**config.mk**
```make
export PLATFORM = asap7
export DESIGN_NAME = lm32_wb_timer_flat
export DESIGN_NICKNAME = d
export VERILOG_FILES = /design/src/rtl/lm32_wb_timer_if.sv /design/src/rtl/lm32_wb_timer.sv /design/src/flat_wrapper.sv
export SDC_FILE = /design/constraint.sdc
export NUM_CORES = 1
export LEC_CHECK = 0
export BUFFER_PORTS_ARGS = -buffer_cell BUFx2_ASAP7_75t_R
export CORE_MARGIN = 1.2
export CORE_UTILIZATION = 23
export CORNER = BC
export CTS_BUF_LIST = BUFx8_ASAP7_75t_R
export DETAILED_ROUTE_END_ITERATION = 10
export GPL_ROUTABILITY_DRIVEN = 0
export SKIP_LAST_GASP = 1
export SLEW_MARGIN = 20
export SYNTH_ARGS = -nofsm -noshare
export SYNTH_HDL_FRONTEND = slang
export SYNTH_SLANG_ARGS = --single-unit
```
**constraint.sdc**
```tcl
# times in ps, capacitances in fF
create_clock -name clk_i -period 590 [get_ports clk_i]
set_input_delay 59 -clock clk_i [delete_from_list [all_inputs] [get_ports clk_i]]
set_output_delay 59 -clock clk_i [all_outputs]
set_load 0.5 [all_outputs]
```
**src/rtl/lm32_wb_timer_if.sv**
```systemverilog
// Wishbone classic slave port bundle for the LM32 timer.
// Signal names follow the Wishbone datasheet (slave view).
interface lm32_wb_timer_if;
  logic [31:0] ADR_I;
  logic [31:0] DAT_I;
  logic [3:0]  SEL_I;
  logic        WE_I;
  logic        CYC_I;
  logic        STB_I;
  logic [31:0] DAT_O;
  logic        ACK_O;
  logic        ERR_O;
  logic        RTY_O;

  modport master (
    output ADR_I, DAT_I, SEL_I,
    output WE_I, CYC_I, STB_I,
    input  DAT_O, ACK_O, ERR_O, RTY_O
  );

  modport slave (
    input  ADR_I, DAT_I, SEL_I,
    input  WE_I, CYC_I, STB_I,
    output DAT_O, ACK_O, ERR_O, RTY_O
  );
endinterface

```
**src/rtl/lm32_wb_timer.sv**
```systemverilog
// Prescaled down-counting timer with sticky timeout flag
// and active-low interrupt, on a registered Wishbone slave.
module lm32_wb_timer #(
  parameter int unsigned PRESCALE    = 1,
  parameter int unsigned COUNT_WIDTH = 32
) (
  input  logic           clk_i,
  input  logic           rst_i,
  lm32_wb_timer_if.slave wb,
  output logic           irq_n
);

  localparam int unsigned PW =
    (PRESCALE > 1) ? $clog2(PRESCALE) : 1;
  localparam logic [PW-1:0] PRE_MAX =
    PW'(PRESCALE - 1);
  localparam int unsigned CW = COUNT_WIDTH;

  logic          en;
  logic          ar;
  logic          ie;
  logic          to;
  logic [CW-1:0] period;
  logic [CW-1:0] count;
  logic [PW-1:0] pre;

  logic          req;
  logic          wr_ok;
  logic          wr_bad;
  logic [1:0]    reg_sel;
  logic          wr_ctrl;
  logic          wr_status;
  logic          wr_period;
  logic          wr_count;
  logic          tick;
  logic          expire;
  logic          to_clr;
  logic [31:0]   rd_data;

  logic unused_adr;
  assign unused_adr =
    ^{wb.ADR_I[31:4], wb.ADR_I[1:0]};

  assign reg_sel = wb.ADR_I[3:2];
  assign req = wb.STB_I & wb.CYC_I &
               ~wb.ACK_O & ~wb.ERR_O;
  assign wr_ok = req & wb.WE_I &
                 (wb.SEL_I == 4'hF);
  assign wr_bad = req & wb.WE_I &
                  (wb.SEL_I != 4'hF);

  assign wr_ctrl   = wr_ok & (reg_sel == 2'd0);
  assign wr_status = wr_ok & (reg_sel == 2'd1);
  assign wr_period = wr_ok & (reg_sel == 2'd2);
  assign wr_count  = wr_ok & (reg_sel == 2'd3);

  // A COUNT write in a tick cycle swallows that tick.
  assign tick   = en & (pre == PRE_MAX);
  assign expire = tick & (count == '0) & ~wr_count;
  assign to_clr = wr_status & wb.DAT_I[0];

  assign wb.RTY_O = 1'b0;

  always_comb begin
    rd_data = '0;
    unique case (1'b1)
      (reg_sel == 2'd0): rd_data[2:0] = {ie, ar, en};
      (reg_sel == 2'd1): rd_data[0]   = to;
      (reg_sel == 2'd2): rd_data[CW-1:0] = period;
      (reg_sel == 2'd3): rd_data[CW-1:0] = count;
    endcase
  end

  always_ff @(posedge clk_i) begin
    if (rst_i) begin
      wb.ACK_O <= 1'b0;
      wb.ERR_O <= 1'b0;
      wb.DAT_O <= '0;
      irq_n    <= 1'b1;
    end else begin
      wb.ACK_O <= req & ~wr_bad;
      wb.ERR_O <= wr_bad;
      if (req) wb.DAT_O <= rd_data;
      irq_n    <= ~(to & ie);
    end
  end

  always_ff @(posedge clk_i) begin
    if (rst_i) begin
      pre <= '0;
    end else if (!en || wr_ctrl || tick) begin
      pre <= '0;
    end else begin
      pre <= pre + 1'b1;
    end
  end

  // A bus write to CTRL overrides one-shot EN clear.
  always_ff @(posedge clk_i) begin
    if (rst_i) begin
      en <= 1'b0;
      ar <= 1'b0;
      ie <= 1'b0;
    end else if (wr_ctrl) begin
      {ie, ar, en} <= wb.DAT_I[2:0];
    end else if (expire && !ar) begin
      en <= 1'b0;
    end
  end

  always_ff @(posedge clk_i) begin
    if (rst_i) begin
      to <= 1'b0;
    end else if (expire) begin
      to <= 1'b1;
    end else if (to_clr) begin
      to <= 1'b0;
    end
  end

  always_ff @(posedge clk_i) begin
    if (rst_i) begin
      period <= '0;
    end else if (wr_period) begin
      period <= wb.DAT_I[CW-1:0];
    end
  end

  always_ff @(posedge clk_i) begin
    if (rst_i) begin
      count <= '0;
    end else if (wr_count) begin
      count <= wb.DAT_I[CW-1:0];
    end else if (tick) begin
      if (count != '0) begin
        count <= count - 1'b1;
      end else if (ar) begin
        count <= period;
      end
    end
  end

endmodule

```
**src/flat_wrapper.sv**
```systemverilog
// flat-port wrapper written by rule: the top's interface ports become plain ports
module lm32_wb_timer_flat 
#(
  parameter int unsigned PRESCALE    = 1,
  parameter int unsigned COUNT_WIDTH = 32
)
  (clk_i, rst_i, irq_n, wb_ADR_I, wb_DAT_I, wb_SEL_I, wb_WE_I, wb_CYC_I, wb_STB_I, wb_DAT_O, wb_ACK_O, wb_ERR_O, wb_RTY_O);
  lm32_wb_timer_if wb_i ();
  input  logic clk_i;
  input  logic rst_i;
  output logic irq_n;
  input wire logic [$bits(wb_i.ADR_I)-1:0] wb_ADR_I;
  input wire logic [$bits(wb_i.DAT_I)-1:0] wb_DAT_I;
  input wire logic [$bits(wb_i.SEL_I)-1:0] wb_SEL_I;
  input wire logic [$bits(wb_i.WE_I)-1:0] wb_WE_I;
  input wire logic [$bits(wb_i.CYC_I)-1:0] wb_CYC_I;
  input wire logic [$bits(wb_i.STB_I)-1:0] wb_STB_I;
  output wire logic [$bits(wb_i.DAT_O)-1:0] wb_DAT_O;
  output wire logic [$bits(wb_i.ACK_O)-1:0] wb_ACK_O;
  output wire logic [$bits(wb_i.ERR_O)-1:0] wb_ERR_O;
  output wire logic [$bits(wb_i.RTY_O)-1:0] wb_RTY_O;
  assign wb_i.ADR_I = wb_ADR_I;
  assign wb_i.DAT_I = wb_DAT_I;
  assign wb_i.SEL_I = wb_SEL_I;
  assign wb_i.WE_I = wb_WE_I;
  assign wb_i.CYC_I = wb_CYC_I;
  assign wb_i.STB_I = wb_STB_I;
  assign wb_DAT_O = wb_i.DAT_O;
  assign wb_ACK_O = wb_i.ACK_O;
  assign wb_ERR_O = wb_i.ERR_O;
  assign wb_RTY_O = wb_i.RTY_O;
  lm32_wb_timer #(.PRESCALE(PRESCALE), .COUNT_WIDTH(COUNT_WIDTH)) u_core (.clk_i(clk_i), .rst_i(rst_i), .wb(wb_i), .irq_n(irq_n));
endmodule
```
[Word level (Yosys, flattened, before mapping)]
Index checks and enable logic that the tools add are counted.
Storage, ports and cells
  word-level logic and storage cells: 65
  output and inout port bits: 36
  input bits: 73
  flip-flop bits (word level): 104
Cells by class
  reduce and logical (&&, ||, !) cells: 14
  add/sub/neg operators: 2
  muxes and demuxes: 11
  bitwise logic cells: 22
  eq/ne operators: 5
Operators with widths (number)
  32-bit 2-to-1 mux: 4
  29-bit case mux with 2 select lines: 1
  32-bit logical NOT: 1
  32-bit nonzero test: 1
  32-bit by 1-bit subtractor with 32-bit output, second input constant: 1
  1-bit AND: 16
  1-bit NOT: 6
  2-bit case mux with 3 select lines: 1
  2-bit nonzero test: 3
  2-bit == test, second input constant: 2
  4-bit == test, second input constant: 1
  1-bit 2-to-1 mux: 4
  4-bit inequality test, second input constant: 1
  1-bit case mux with 4 select lines: 1
  3-bit nonzero test: 1
  2-bit by 1-bit == test with 1-bit output, second input constant: 1
  1-bit logical NOT: 2
  2-bit logical NOT: 1
  1-bit logical OR: 2
  2-bit AND reduction: 1
  2-bit OR reduction: 1
  1-bit adder, second input constant: 1
  1-bit logical AND: 1

[Depth between registers and ports, before layout]
Gate-level depths: netlist of run 1.
  depth after elaboration: 11
  depth in mapped cells: 9
  depth with buffers taken out: 6

[Worst setup path after synthesis of run 1]
No wires, ideal clock.
  kind: register -> register
  start point: reg u_core.count[3]
  end point: reg u_core.count[11]
  slack: 350.7 ps
  required time: 578.8 ps
  setup time: 11.2 ps
  buffers on the path: 2
  period minus slack after synthesis: 239.3 ps
  stages on the path, launching flop included: 9
  arrival: 228.1 ps
  path through: DFFHQNx1 AND4x1 BUFx3 AND4x2 AND4x2 OA21x2 BUFx6f AO221x1 AOI21x1
On the way
  longest elaborated chain between the ends: 4
  elaborated cells on any way between the ends: 7
  classes of those cells: 1 x add/sub; 3 x mux; 3 x reduce/logical
RTL lines
  start, declared: RTL line lm32_wb_timer.sv:24  | logic [CW-1:0] count;
  start signal, assigned: RTL line lm32_wb_timer.sv:133  | count <= wb.DAT_I[CW-1:0];
  start signal, assigned: RTL line lm32_wb_timer.sv:136  | count <= count - 1'b1;
  start signal, assigned: RTL line lm32_wb_timer.sv:138  | count <= period;
  32-bit by 1-bit subtractor with 32-bit output or 32-bit nonzero test (tied branches): RTL line lm32_wb_timer.sv:136, lm32_wb_timer.sv:135
  32-bit 2-to-1 mux: RTL line lm32_wb_timer.sv:135  | if (count != '0) begin
  32-bit 2-to-1 mux: RTL line lm32_wb_timer.sv:134  | end else if (tick) begin
  32-bit 2-to-1 mux: RTL line lm32_wb_timer.sv:132  | end else if (wr_count) begin
Several ways; a longest one is shown, not always the timed one. The select of a mux whose other input is x is not followed.
A chain may end at the register's enable or synchronous reset.

[Worst setup path in the final report of run 1]
  start point: reg u_core.wb.ACK_O (netlist name)
  end point: reg u_core.en
On the way
  longest elaborated chain between the ends: 10
  elaborated cells on any way between the ends: 12
  classes of those cells: 1 x mux; 9 x bitwise; 2 x reduce/logical
RTL lines
  1-bit NOT (*): RTL line lm32_wb_timer.sv:46  | ~wb.ACK_O & ~wb.ERR_O;
  1-bit AND (*): RTL line lm32_wb_timer.sv:45  | assign req = wb.STB_I & wb.CYC_I &
  1-bit AND (*): RTL line lm32_wb_timer.sv:46
  1-bit AND (*) (2 in series): RTL line lm32_wb_timer.sv:47  | assign wr_ok = req & wb.WE_I &
  1-bit AND: RTL line lm32_wb_timer.sv:55  | assign wr_count = wr_ok & (reg_sel == 2'd3);
  1-bit NOT: RTL line lm32_wb_timer.sv:59  | assign expire = tick & (count == '0) & ~wr_count;
  1-bit AND: RTL line lm32_wb_timer.sv:59
  1-bit logical AND: RTL line lm32_wb_timer.sv:106  | end else if (expire && !ar) begin
  2-bit nonzero test (no source line)
  end signal, assigned: RTL line lm32_wb_timer.sv:105  | {ie, ar, en} <= wb.DAT_I[2:0];
  end, declared: RTL line lm32_wb_timer.sv:19  | logic en;
Every way passes the cells marked *; elsewhere a longest branch is shown, timed or not.

==> results.tsv, run 1 <==
stage	metric	value	unit
run_status	run status	finished, final reports clean	
cts	H-tree depth	3	
cts	Post-CTS Repair Setup Buffers	0	
finish	Area growth syn-to-layout	9.50	%
grt	vias in the first global route	5801	
floorplanning	I/O pins	109	
timing	Pins Over Slew Limit	0	
timing	slew of the pin with the lowest slew margin	227	ps
cts	clk sinks	104	
setup_path	CP max stage delay	79	ps
floorplanning	Chip Width	21.7	um
synth	Async SR Flop Fraction	0	
routing	wire per inst	2.51	um
setup_path	most frequent cell on the critical path	AND3x1	
power_and_ir_drop	worst vdd ir	1.33	mV
timing	worst hold margin	29.4	ps
timing	Max Fclk	3.03	GHz
synth	Syn Area/Cell	0.126	sq um
power_and_ir_drop	Power Total	0.000521	W
cts	post_cts resized	0	
setup_path	Crit Path Max Fanout	37	
synth	post-synthesis sequential area ratio	0.355	
synth	Yosys top cell area share	0.355	
timing	final hold viol count	0	
timing	Post-Route Skew	4.20	ps
power_and_ir_drop	power per cell area	5570	mW/mm^2
cts	number of CTS-inserted buffers	9	
setup_path	CP Data Required Time	626	ps
routing	DR vias/cell	7.38	
power_and_ir_drop	P_sw	0.000135	W
routing	Routed WL	2.15	mm
timing	setup TNS	0	ps
place	port bufs	77	
timing	Slew HR	0.289	
cts	clock latency on the worst-skew pair	45	ps
cts	Clock Path Buffers	2	
floorplanning	Die ar.	469	sq um
synth	Synth Instances	675	
synth	Cell variety after synth	33	
setup_path	worst path arrival time	366	ps
floorplanning	Initial Util	0.235	
synth	Synth area leaders	DFFHQNx1 36%, OA211x2 10%, NAND2x1 5.4%, AO21x1 5.3%, BUFx2 4.1%	
power_and_ir_drop	Sw Ratio	0.259	
cts	Clock transition at path regs	17	ps
finish	final net count	784	
cts	Root Driver	BUFx8	
finish	diodes inserted	0	
cts	CTS tree	built	
grt	first-pass GRT wire length	3.27	mm
cts	CTS Hold Bufs	0	
setup_path	CP Capture Type	register	
routing	vias post-DR	6321	
grt	total track usage	0.0548	
routing	DRT iter0 DRCs	226	
floorplanning	number of core rows	70	
power_and_ir_drop	combinational power share	0.118	
finish	fraction of layout cells with a size suffix above 1	0.391	
timing	fin crit period	330	ps
synth	Seq cells post-synth	104	
routing	post-detailed-route count of antenna-violating nets	0	
timing	unrepaired setup endpoints after global routing	false	
setup_path	CP startpoint kind	register	
power_and_ir_drop	clock share of power	0.354	
grt	grt ovf	0	
hold_path	Hold Crit Class	input port to register	
floorplanning	Die Ht	21.7	um
routing	drc violations	0	
synth	Synth Flop Type	DFFHQNx1	
timing	final worst-path cycle share	0.560	
timing	Setup violations, final	0	
synth	top cell types by occurrence after synthesis	104 x DFFHQNx1, 74 x INVx1, 74 x OA211x2, 53 x NAND2x1, 52 x AO21x1	
synth	Post-Synthesis Cell Area	85.3	sq um
place	DP HPWL	1.50	mm
synth	Ys Warns	1	
setup_path	slowest CP cell	AND3x1	
floorplanning	Core Area	362	sq um
power_and_ir_drop	Reg power frac	0.527	
synth	most numerous cell in the Yosys netlist	DFFHQNx1	
power_and_ir_drop	Static Leak	60.7	nW
routing	first drt pass iteration count	4	
run	Max-Cap Viols	0	
setup_path	critical path class	register to register	
synth	largest area contributor in the netlist	DFFHQNx1	
setup_path	worst path cell trace	AND4x1, BUFx3, AND3x1, NOR2x1, NAND2x1, AND3x1, OA21x2	
grt	pin count of the biggest net entering global routing	65	
power_and_ir_drop	Int Power	0.000386	W
==> critical path: cells and delay by family, from the launching register on <==
family,cells,cell delay (ps)
AO/OA/AOI/OAI,1,16
buffers and inverters,1,33
AND/OR/NAND/NOR,5,220
flip-flops,1,40
==> flip-flops by register name (all words and copies together), names as in the netlist <==
signal           cells
u_core.ar            1
u_core.count        32
u_core.en            1
u_core.ie            1
u_core.irq_n         1
u_core.period       32
u_core.pre           1
u_core.to            1
u_core.wb.ACK_O      1
u_core.wb.DAT_O     32
u_core.wb.ERR_O      1
==> layer usage <==
| layer | wire [um] | vias up | global-route usage |
|---|---|---|---|
| M2 | 860 | 3475 | 0.122 |
| M6 | 0 | 0 | 0 |
| M5 | 110 | 0 | 0.0218 |
| M1 | - | 2442 | - |
| M4 | 190 | 75 | 0.0199 |
| M7 | 0 | - | 0 |
| M3 | 990 | 329 | 0.104 |
==> logic make-up after synthesis <==
| group | Yosys count | synth area share |
|---|---|---|
| buffers and inverters | 131 | 0.0902 |
| AND/OR/NAND/NOR | 201 | 0.222 |
| flip-flops | 104 | 0.355 |
| AO/OA/AOI/OAI | 211 | 0.281 |
| XOR/XNOR | 27 | 0.0508 |
| other | 1 | 0.000513 |
==> placed cells by master, fill, tap and decap left out, types with 8 or more instances in the layout <==
master	netlist	routed
OR2x2	30	30
OR3x1	9	8
DFFHQNx1	104	104
OA211x2	74	74
AOI21x1	10	10
BUFx8	0	10
BUFx2	48	77
AND5x1	10	10
INVx1	74	74
XNOR2x2	8	8
OAI21x1	24	24
AND4x1	18	18
OA21x2	16	16
AO21x1	52	52
NOR2x1	14	14
AO221x1	19	19
AND2x2	18	18
AND3x1	30	30
XOR2x2	19	19
NAND2x1	53	53
==> layout make-up <==
class                      instances  area, sq um
clock buffer                      10         1.75
clock inverter                     6        0.714
fill                            1618          269
inverter                          74         3.24
multi-input combinational        439         47.3
sequential                       104         30.3
tap                              140         4.08
tie                                2       0.0875
timing repair buffer              81         5.96
==> per-stage QoR <==
| step | cell area (sq um) | util | std cells | worst slack [ps] |
|---|---|---|---|---|
| final | 93.4 | 0.258 | 856 | 260 |
| after global routing | 93.4 | 0.258 | 856 | 246 |
| after CTS | 93.4 | 0.258 | 856 | 259 |
| after detailed placement | 91.0 | 0.251 | 840 | 212 |
| after global placement | 91.0 | 0.251 | 840 | 212 |
| after floorplan | 85.4 | - | 676 | 351 |
==> power by group through the flow <==
| stage | combinational, W | clock [W] | sequential (W) |
|---|---|---|---|
| global placement | 0.0000624 | 0 | 0.000284 |
| global route | 0.0000655 | 0.000193 | 0.000275 |
| detailed placement | 0.0000625 | 0 | 0.000284 |
| floorplan | 0.0000440 | 0 | 0.000284 |
| CTS | 0.0000628 | 0.000187 | 0.000275 |
| finish | 0.0000617 | 0.000184 | 0.000275 |
==> worst paths after layout <==
path	start	to	slack [ps]	cells after the start
max reg2reg	u_core.wb.ACK_O$_SDFF_PP0_	u_core.en$_SDFFE_PP0P_	260	7
min	wb_DAT_I[19]	u_core.count[19]$_SDFFE_PP0P_	29	3
max	u_core.wb.ACK_O$_SDFF_PP0_	u_core.en$_SDFFE_PP0P_	260	7
min reg2reg	u_core.count[3]$_SDFFE_PP0P_	u_core.count[3]$_SDFFE_PP0P_	45	1
Power figures use the tool's default switching activity.
==> run 2, diff against run 1 <==
clock period = 340 ps   (was 590 ps; I/O delays follow)
==> results.tsv, run 2 (synthesis results as in run 1) <==
stage	metric	value	unit	change
timing	fin crit period	283	ps	-47.5 ps
grt	pin count of the biggest net entering global routing	37		-43%
place	cell count after placement	850		+1.2%
floorplanning	I/O pins	109		unchanged
hold_path	Hold Crit Class	input port to register		
timing	Slew HR	0.431		+0.141
timing	Setup violations, final	0		unchanged
cts	clock latency on the worst-skew pair	44	ps	about the same
run	Max-Cap Viols	0		unchanged
routing	vias post-DR	6454		+2.1%
finish	diodes inserted	0		unchanged
routing	drc violations	0		unchanged
power_and_ir_drop	worst vdd ir	2.46	mV	+85%
finish	register area	30.3	sq um	unchanged
routing	top layer in use	M5		
routing	DRT iter0 DRCs	133		-41%
grt	total track usage	0.0553		+0.000557
cts	post_cts resized	0		unchanged
timing	Post-Route Skew	3.69	ps	-0.514 ps
place	port bufs	77		unchanged
cts	clk sinks	104		unchanged
routing	Routed WL	2.19	mm	+1.6%
finish	most frequent cells in the layout	104 x DFFHQNx1, 77 x BUFx2, 74 x INVx1, 74 x OA211x2, 53 x NAND2x1		
run_status	run status	finished, final reports clean		
timing	Max Fclk	3.54	GHz	+17%
finish	Largest regs	u_core.count (32), u_core.period (32), u_core.wb.DAT_O (32)		
timing	setup TNS	0	ps	unchanged
setup_path	critical path class	register to register		
finish	Area growth syn-to-layout	10.6	%	
finish	footprint of the multi-input gates	47.3	sq um	unchanged
routing	WL M2	880	um	+2.3%
place	DP HPWL	1.57	mm	+5.0%
cts	Clock Path Buffers	2		unchanged
setup_path	Crit Path Max Fanout	19		-49%
finish	fraction of layout cells with a size suffix above 1	0.398		+0.00673
floorplanning	Chip Width	21.7	um	unchanged
routing	post-detailed-route count of antenna-violating nets	0		unchanged
power_and_ir_drop	power per cell area	9680	mW/mm^2	+74%
routing	first drt pass iteration count	4		unchanged
timing	final hold viol count	0		unchanged
routing	routed wl M4	193	um	+1.6%
timing	Pins Over Slew Limit	0		unchanged
timing	slew of the pin with the lowest slew margin	182	ps	-45.3 ps
cts	Post-CTS Repair Setup Buffers	0		unchanged
grt	vias in the first global route	5665		-2.3%
floorplanning	Die Ht	21.7	um	unchanged
floorplanning	Core Area	362	sq um	unchanged
finish	Non-Filler Instances	864		+0.93%
cts	CTS tree	built		
finish	final net count	794		+1.3%
cts	H-tree depth	3		unchanged
routing	DR vias/cell	7.47		+1.2%
floorplanning	Die ar.	469	sq um	unchanged
routing	wire per inst	2.53	um	+0.64%
cts	Root Driver	BUFx8		
routing	M3 wire len	1.01	mm	+2.0%
floorplanning	number of core rows	70		unchanged
setup_path	CP Data Required Time	374	ps	-251 ps
grt	first-pass GRT wire length	3.29	mm	+0.70%
floorplanning	Initial Util	0.235		unchanged
grt	grt ovf	0		unchanged
timing	final worst-path cycle share	0.832		+0.272
cts	number of CTS-inserted buffers	9		unchanged
setup_path	worst path arrival time	317	ps	-49 ps
cts	CTS Hold Bufs	0		unchanged
cts	Clock transition at path regs	17	ps	about the same
timing	unrepaired setup endpoints after global routing	false		
setup_path	CP startpoint kind	register		
setup_path	CP Capture Type	register		
finish	# fillers	1606		-0.74%
power_and_ir_drop	Static Leak	62.3	nW	+2.6%
finish	commonest non-fill, non-tap cell in the layout	DFFHQNx1		
[run 2: worst paths after layout]
check / start / end / slack, ps / cells past startpoint
hold reg to reg: u_core.count[3]$_SDFFE_PP0P_ / u_core.count[3]$_SDFFE_PP0P_ / 46 / 1
setup reg to reg: u_core.count[18]$_SDFFE_PP0P_ / u_core.count[1]$_SDFFE_PP0P_ / 57 / 6
hold / removal: wb_DAT_I[19] / u_core.count[19]$_SDFFE_PP0P_ / 4 / 3
setup / recovery: u_core.count[18]$_SDFFE_PP0P_ / u_core.count[1]$_SDFFE_PP0P_ / 57 / 6
[run 2: cell type report]
class | instances | share of cell area
clock inverter | 2 | 0.00185
multi-input combinational | 439 | 0.501
inverter | 74 | 0.0343
tie | 2 | 0.000927
tap | 140 | 0.0433
timing repair buffer | 91 | 0.0749
sequential | 104 | 0.321
clock buffer | 12 | 0.0223
[run 2: metal layers]
metal | vias up | track usage
M5 | 0 | 0.0207
M3 | 346 | 0.105
M7 | - | 0
M1 | 2460 | -
M6 | 0 | 0
M2 | 3571 | 0.126
M4 | 77 | 0.0187
[run 2: critical path: stages (launching register included)]
cell and delay, ps:
DFFHQNx1 57, AND4x2 44, AND3x2 34, AND4x2 39
OA21x2 42, AND2x2 30, AO221x1 22
[run 2: report_power, final]
part	leakage, nW	switching [W]	internal, W
Clock	1.96	0.000164	0.000164
Sequential	17.0	0.00000348	0.000473
Combinational	43.3	0.0000555	0.0000536
[run 2: through the flow]
step	instance area (sq um)	utilization	power (W)	hold slack, ps	setup slack (ps)
after global placement	92.1	0.254	0.000603	45.1	62.7
final	94.3	0.260	0.000913	4.16	57.1
after CTS	94.3	0.260	0.000919	3.79	63.4
after detailed placement	92.1	0.254	0.000604	45.9	61.4
after global routing	94.3	0.260	0.000936	4.96	53.2
after floorplan	85.4	-	0.000569	36.8	101
==> run 3, diff against run 2 <==
clock period = 271 ps   (was 340 ps; I/O delays follow)
==> results.tsv, run 3 (synthesis results as in run 1) <==
stage	metric	value	unit	change
grt	grt ovf	0		unchanged
routing	Routed WL	2.19	mm	+0.18%
timing	slew of the pin with the lowest slew margin	95.1	ps	-87.0 ps
place	port bufs	77		unchanged
timing	Slew HR	0.703		+0.272
finish	most frequent cells in the layout	104 x DFFHQNx1, 80 x BUFx2, 74 x INVx1, 74 x OA211x2, 53 x NAND2x1		
finish	diodes inserted	0		unchanged
setup_path	CP Capture Type	register		
grt	total track usage	0.0554		+0.0000693
routing	DR vias/cell	7.21		-3.5%
finish	Non-Filler Instances	900		+4.2%
timing	Setup violations, final	0		unchanged
routing	DRT iter0 DRCs	159		+20%
cts	CTS tree	built		
timing	fin crit period	247	ps	-36.2 ps
timing	unrepaired setup endpoints after global routing	false		
setup_path	worst setup path startpoint	u_core.count[2]$_SDFFE_PP0P_		
floorplanning	number of core rows	70		unchanged
place	cell count after placement	883		+3.9%
cts	number of CTS-inserted buffers	9		unchanged
power_and_ir_drop	power per cell area	11400	mW/mm^2	+18%
finish	commonest non-fill, non-tap cell in the layout	DFFHQNx1		
timing	final worst-path cycle share	0.910		+0.0782
setup_path	worst path arrival time	278	ps	-40 ps
setup_path	Worst Reg-to-Reg Cells	8		+2
timing	Post-Route Skew	4.17	ps	+0.481 ps
grt	pin count of the biggest net entering global routing	39		+5.4%
cts	Clock transition at path regs	18	ps	about the same
setup_path	worst setup path end	u_core.count[29]$_SDFFE_PP0P_		
cts	Root Driver	BUFx8		
routing	drc violations	0		unchanged
power_and_ir_drop	Power Total	0.00111	W	+22%
power_and_ir_drop	worst vdd ir	3.14	mV	+27%
setup_path	setup slack, reg-to-reg	24	ps	-33 ps
finish	Area growth syn-to-layout	13.8	%	
finish	fraction of layout cells with a size suffix above 1	0.426		+0.0285
finish	Largest regs	u_core.count (32), u_core.period (32), u_core.wb.DAT_O (32)		
hold_path	Hold Crit Class	input port to register		
routing	first drt pass iteration count	4		unchanged
setup_path	Crit Path Max Fanout	15		-4
timing	final hold viol count	0		unchanged
setup_path	CP Data Required Time	302	ps	-72 ps
cts	clock latency on the worst-skew pair	45	ps	about the same
floorplanning	Die ar.	469	sq um	unchanged
run_status	run status	finished, final reports clean		
routing	post-detailed-route count of antenna-violating nets	0		unchanged
place	Cell Area, Placed	94.9	sq um	+3.1%
routing	wire per inst	2.43	um	-3.8%
place	DP HPWL	1.67	mm	+6.1%
setup_path	worst r2r dst	u_core.count[29]$_SDFFE_PP0P_		
routing	vias post-DR	6489		+0.54%
place	pre-CTS WS	27.9	ps	-33.4 ps
finish	finished layout cell area	97.1	sq um	+2.9%
cts	post_cts resized	0		unchanged
floorplanning	Chip Width	21.7	um	unchanged
setup_path	Reg-to-Reg Start	u_core.count[2]$_SDFFE_PP0P_		
floorplanning	Initial Util	0.235		unchanged
cts	H-tree depth	3		unchanged
cts	clk sinks	104		unchanged
grt	first-pass GRT wire length	3.31	mm	+0.49%
setup_path	CP startpoint kind	register		
timing	Final WS setup	24.3	ps	-32.8 ps
cts	Clock Path Buffers	2		unchanged
timing	setup TNS	0	ps	unchanged
floorplanning	I/O pins	109		unchanged
setup_path	critical path class	register to register		
timing	Pins Over Slew Limit	0		unchanged
floorplanning	Core Area	362	sq um	unchanged
power_and_ir_drop	Static Leak	66.8	nW	+7.1%
run	Max-Cap Viols	0		unchanged
timing	Max Fclk	4.05	GHz	+15%
floorplanning	Die Ht	21.7	um	unchanged
finish	final net count	830		+4.5%
grt	vias in the first global route	5961		+5.2%
run 3: critical path, cell delays in order, from the launching register on:
cell and delay, ps:
DFFHQNx1 43, AND4x1 44, AND4x2 32, BUFx3 24
AND3x1 25, BUFx3 18, AOI211x1 9, OR3x1 25
OAI22x1 9
run 3: per-layer routing:
layer / vias to the layer above / wire, um / global-route usage
M1: 2532 / - / -
M2: 3565 / 875 / 0.121
M3: 319 / 1040 / 0.111
M4: 73 / 183 / 0.0201
M5: 0 / 88 / 0.0172
M6: 0 / 0 / 0
M7: - / 0 / 0
run 3: cell type report:
type                    instances  area, sq um
fillers                      1677          265
well taps                     140         4.08
tie cells                       2       0.0875
inverters                      74         3.24
clock inverters                 5        0.423
multi-input cells             439         47.3
clock buffers                   9         1.57
flip-flops and latches        104         30.3
repair buffers                127         10.1
run 3: timing repair:
item                                   CTS  global route
hold buffers                             3             0
endpoints found under the hold margin    3             0
setup buffers                            0             0
run 3: worst min-delay path by stage:
| stage | start | endpoint | slack [ps] | cells after the start |
|---|---|---|---|---|
| floorplan | wb_DAT_I[29] | u_core.count[29]$_SDFFE_PP0P_ | 30 | 2 |
| global placement | wb_DAT_I[19] | u_core.count[19]$_SDFFE_PP0P_ | 46 | 3 |
| detailed placement | wb_DAT_I[23] | u_core.count[23]$_SDFFE_PP0P_ | 45 | 3 |
| CTS | wb_DAT_I[27] | u_core.count[27]$_SDFFE_PP0P_ | 0.5 | 2 |
| global route | wb_DAT_I[16] | u_core.period[16]$_SDFFE_PP0P_ | 0.5 | 2 |
| finish | wb_DAT_I[16] | u_core.period[16]$_SDFFE_PP0P_ | 2 | 2 |
run 3: through the flow:
| stage | utilization | hold slack, ps |
|---|---|---|
| 2_1_floorplan | - | 29.9 |
| 3_3_place_gp | 0.262 | 45.5 |
| 3_5_place_dp | 0.262 | 45.4 |
| 4_1_cts | 0.268 | 0.547 |
| 5_1_grt | 0.268 | 0.510 |
| 6_report | 0.268 | 2.24 |
run 3: power by group:
| part | switching [W] | total, W | internal [W] |
|---|---|---|---|
| clock network | 0.000209 | 0.000371 | 0.000162 |
| registers | 0.00000407 | 0.000598 | 0.000594 |
| logic | 0.0000713 | 0.000141 | 0.0000698 |
| total | 0.000285 | 0.00111 | 0.000825 |
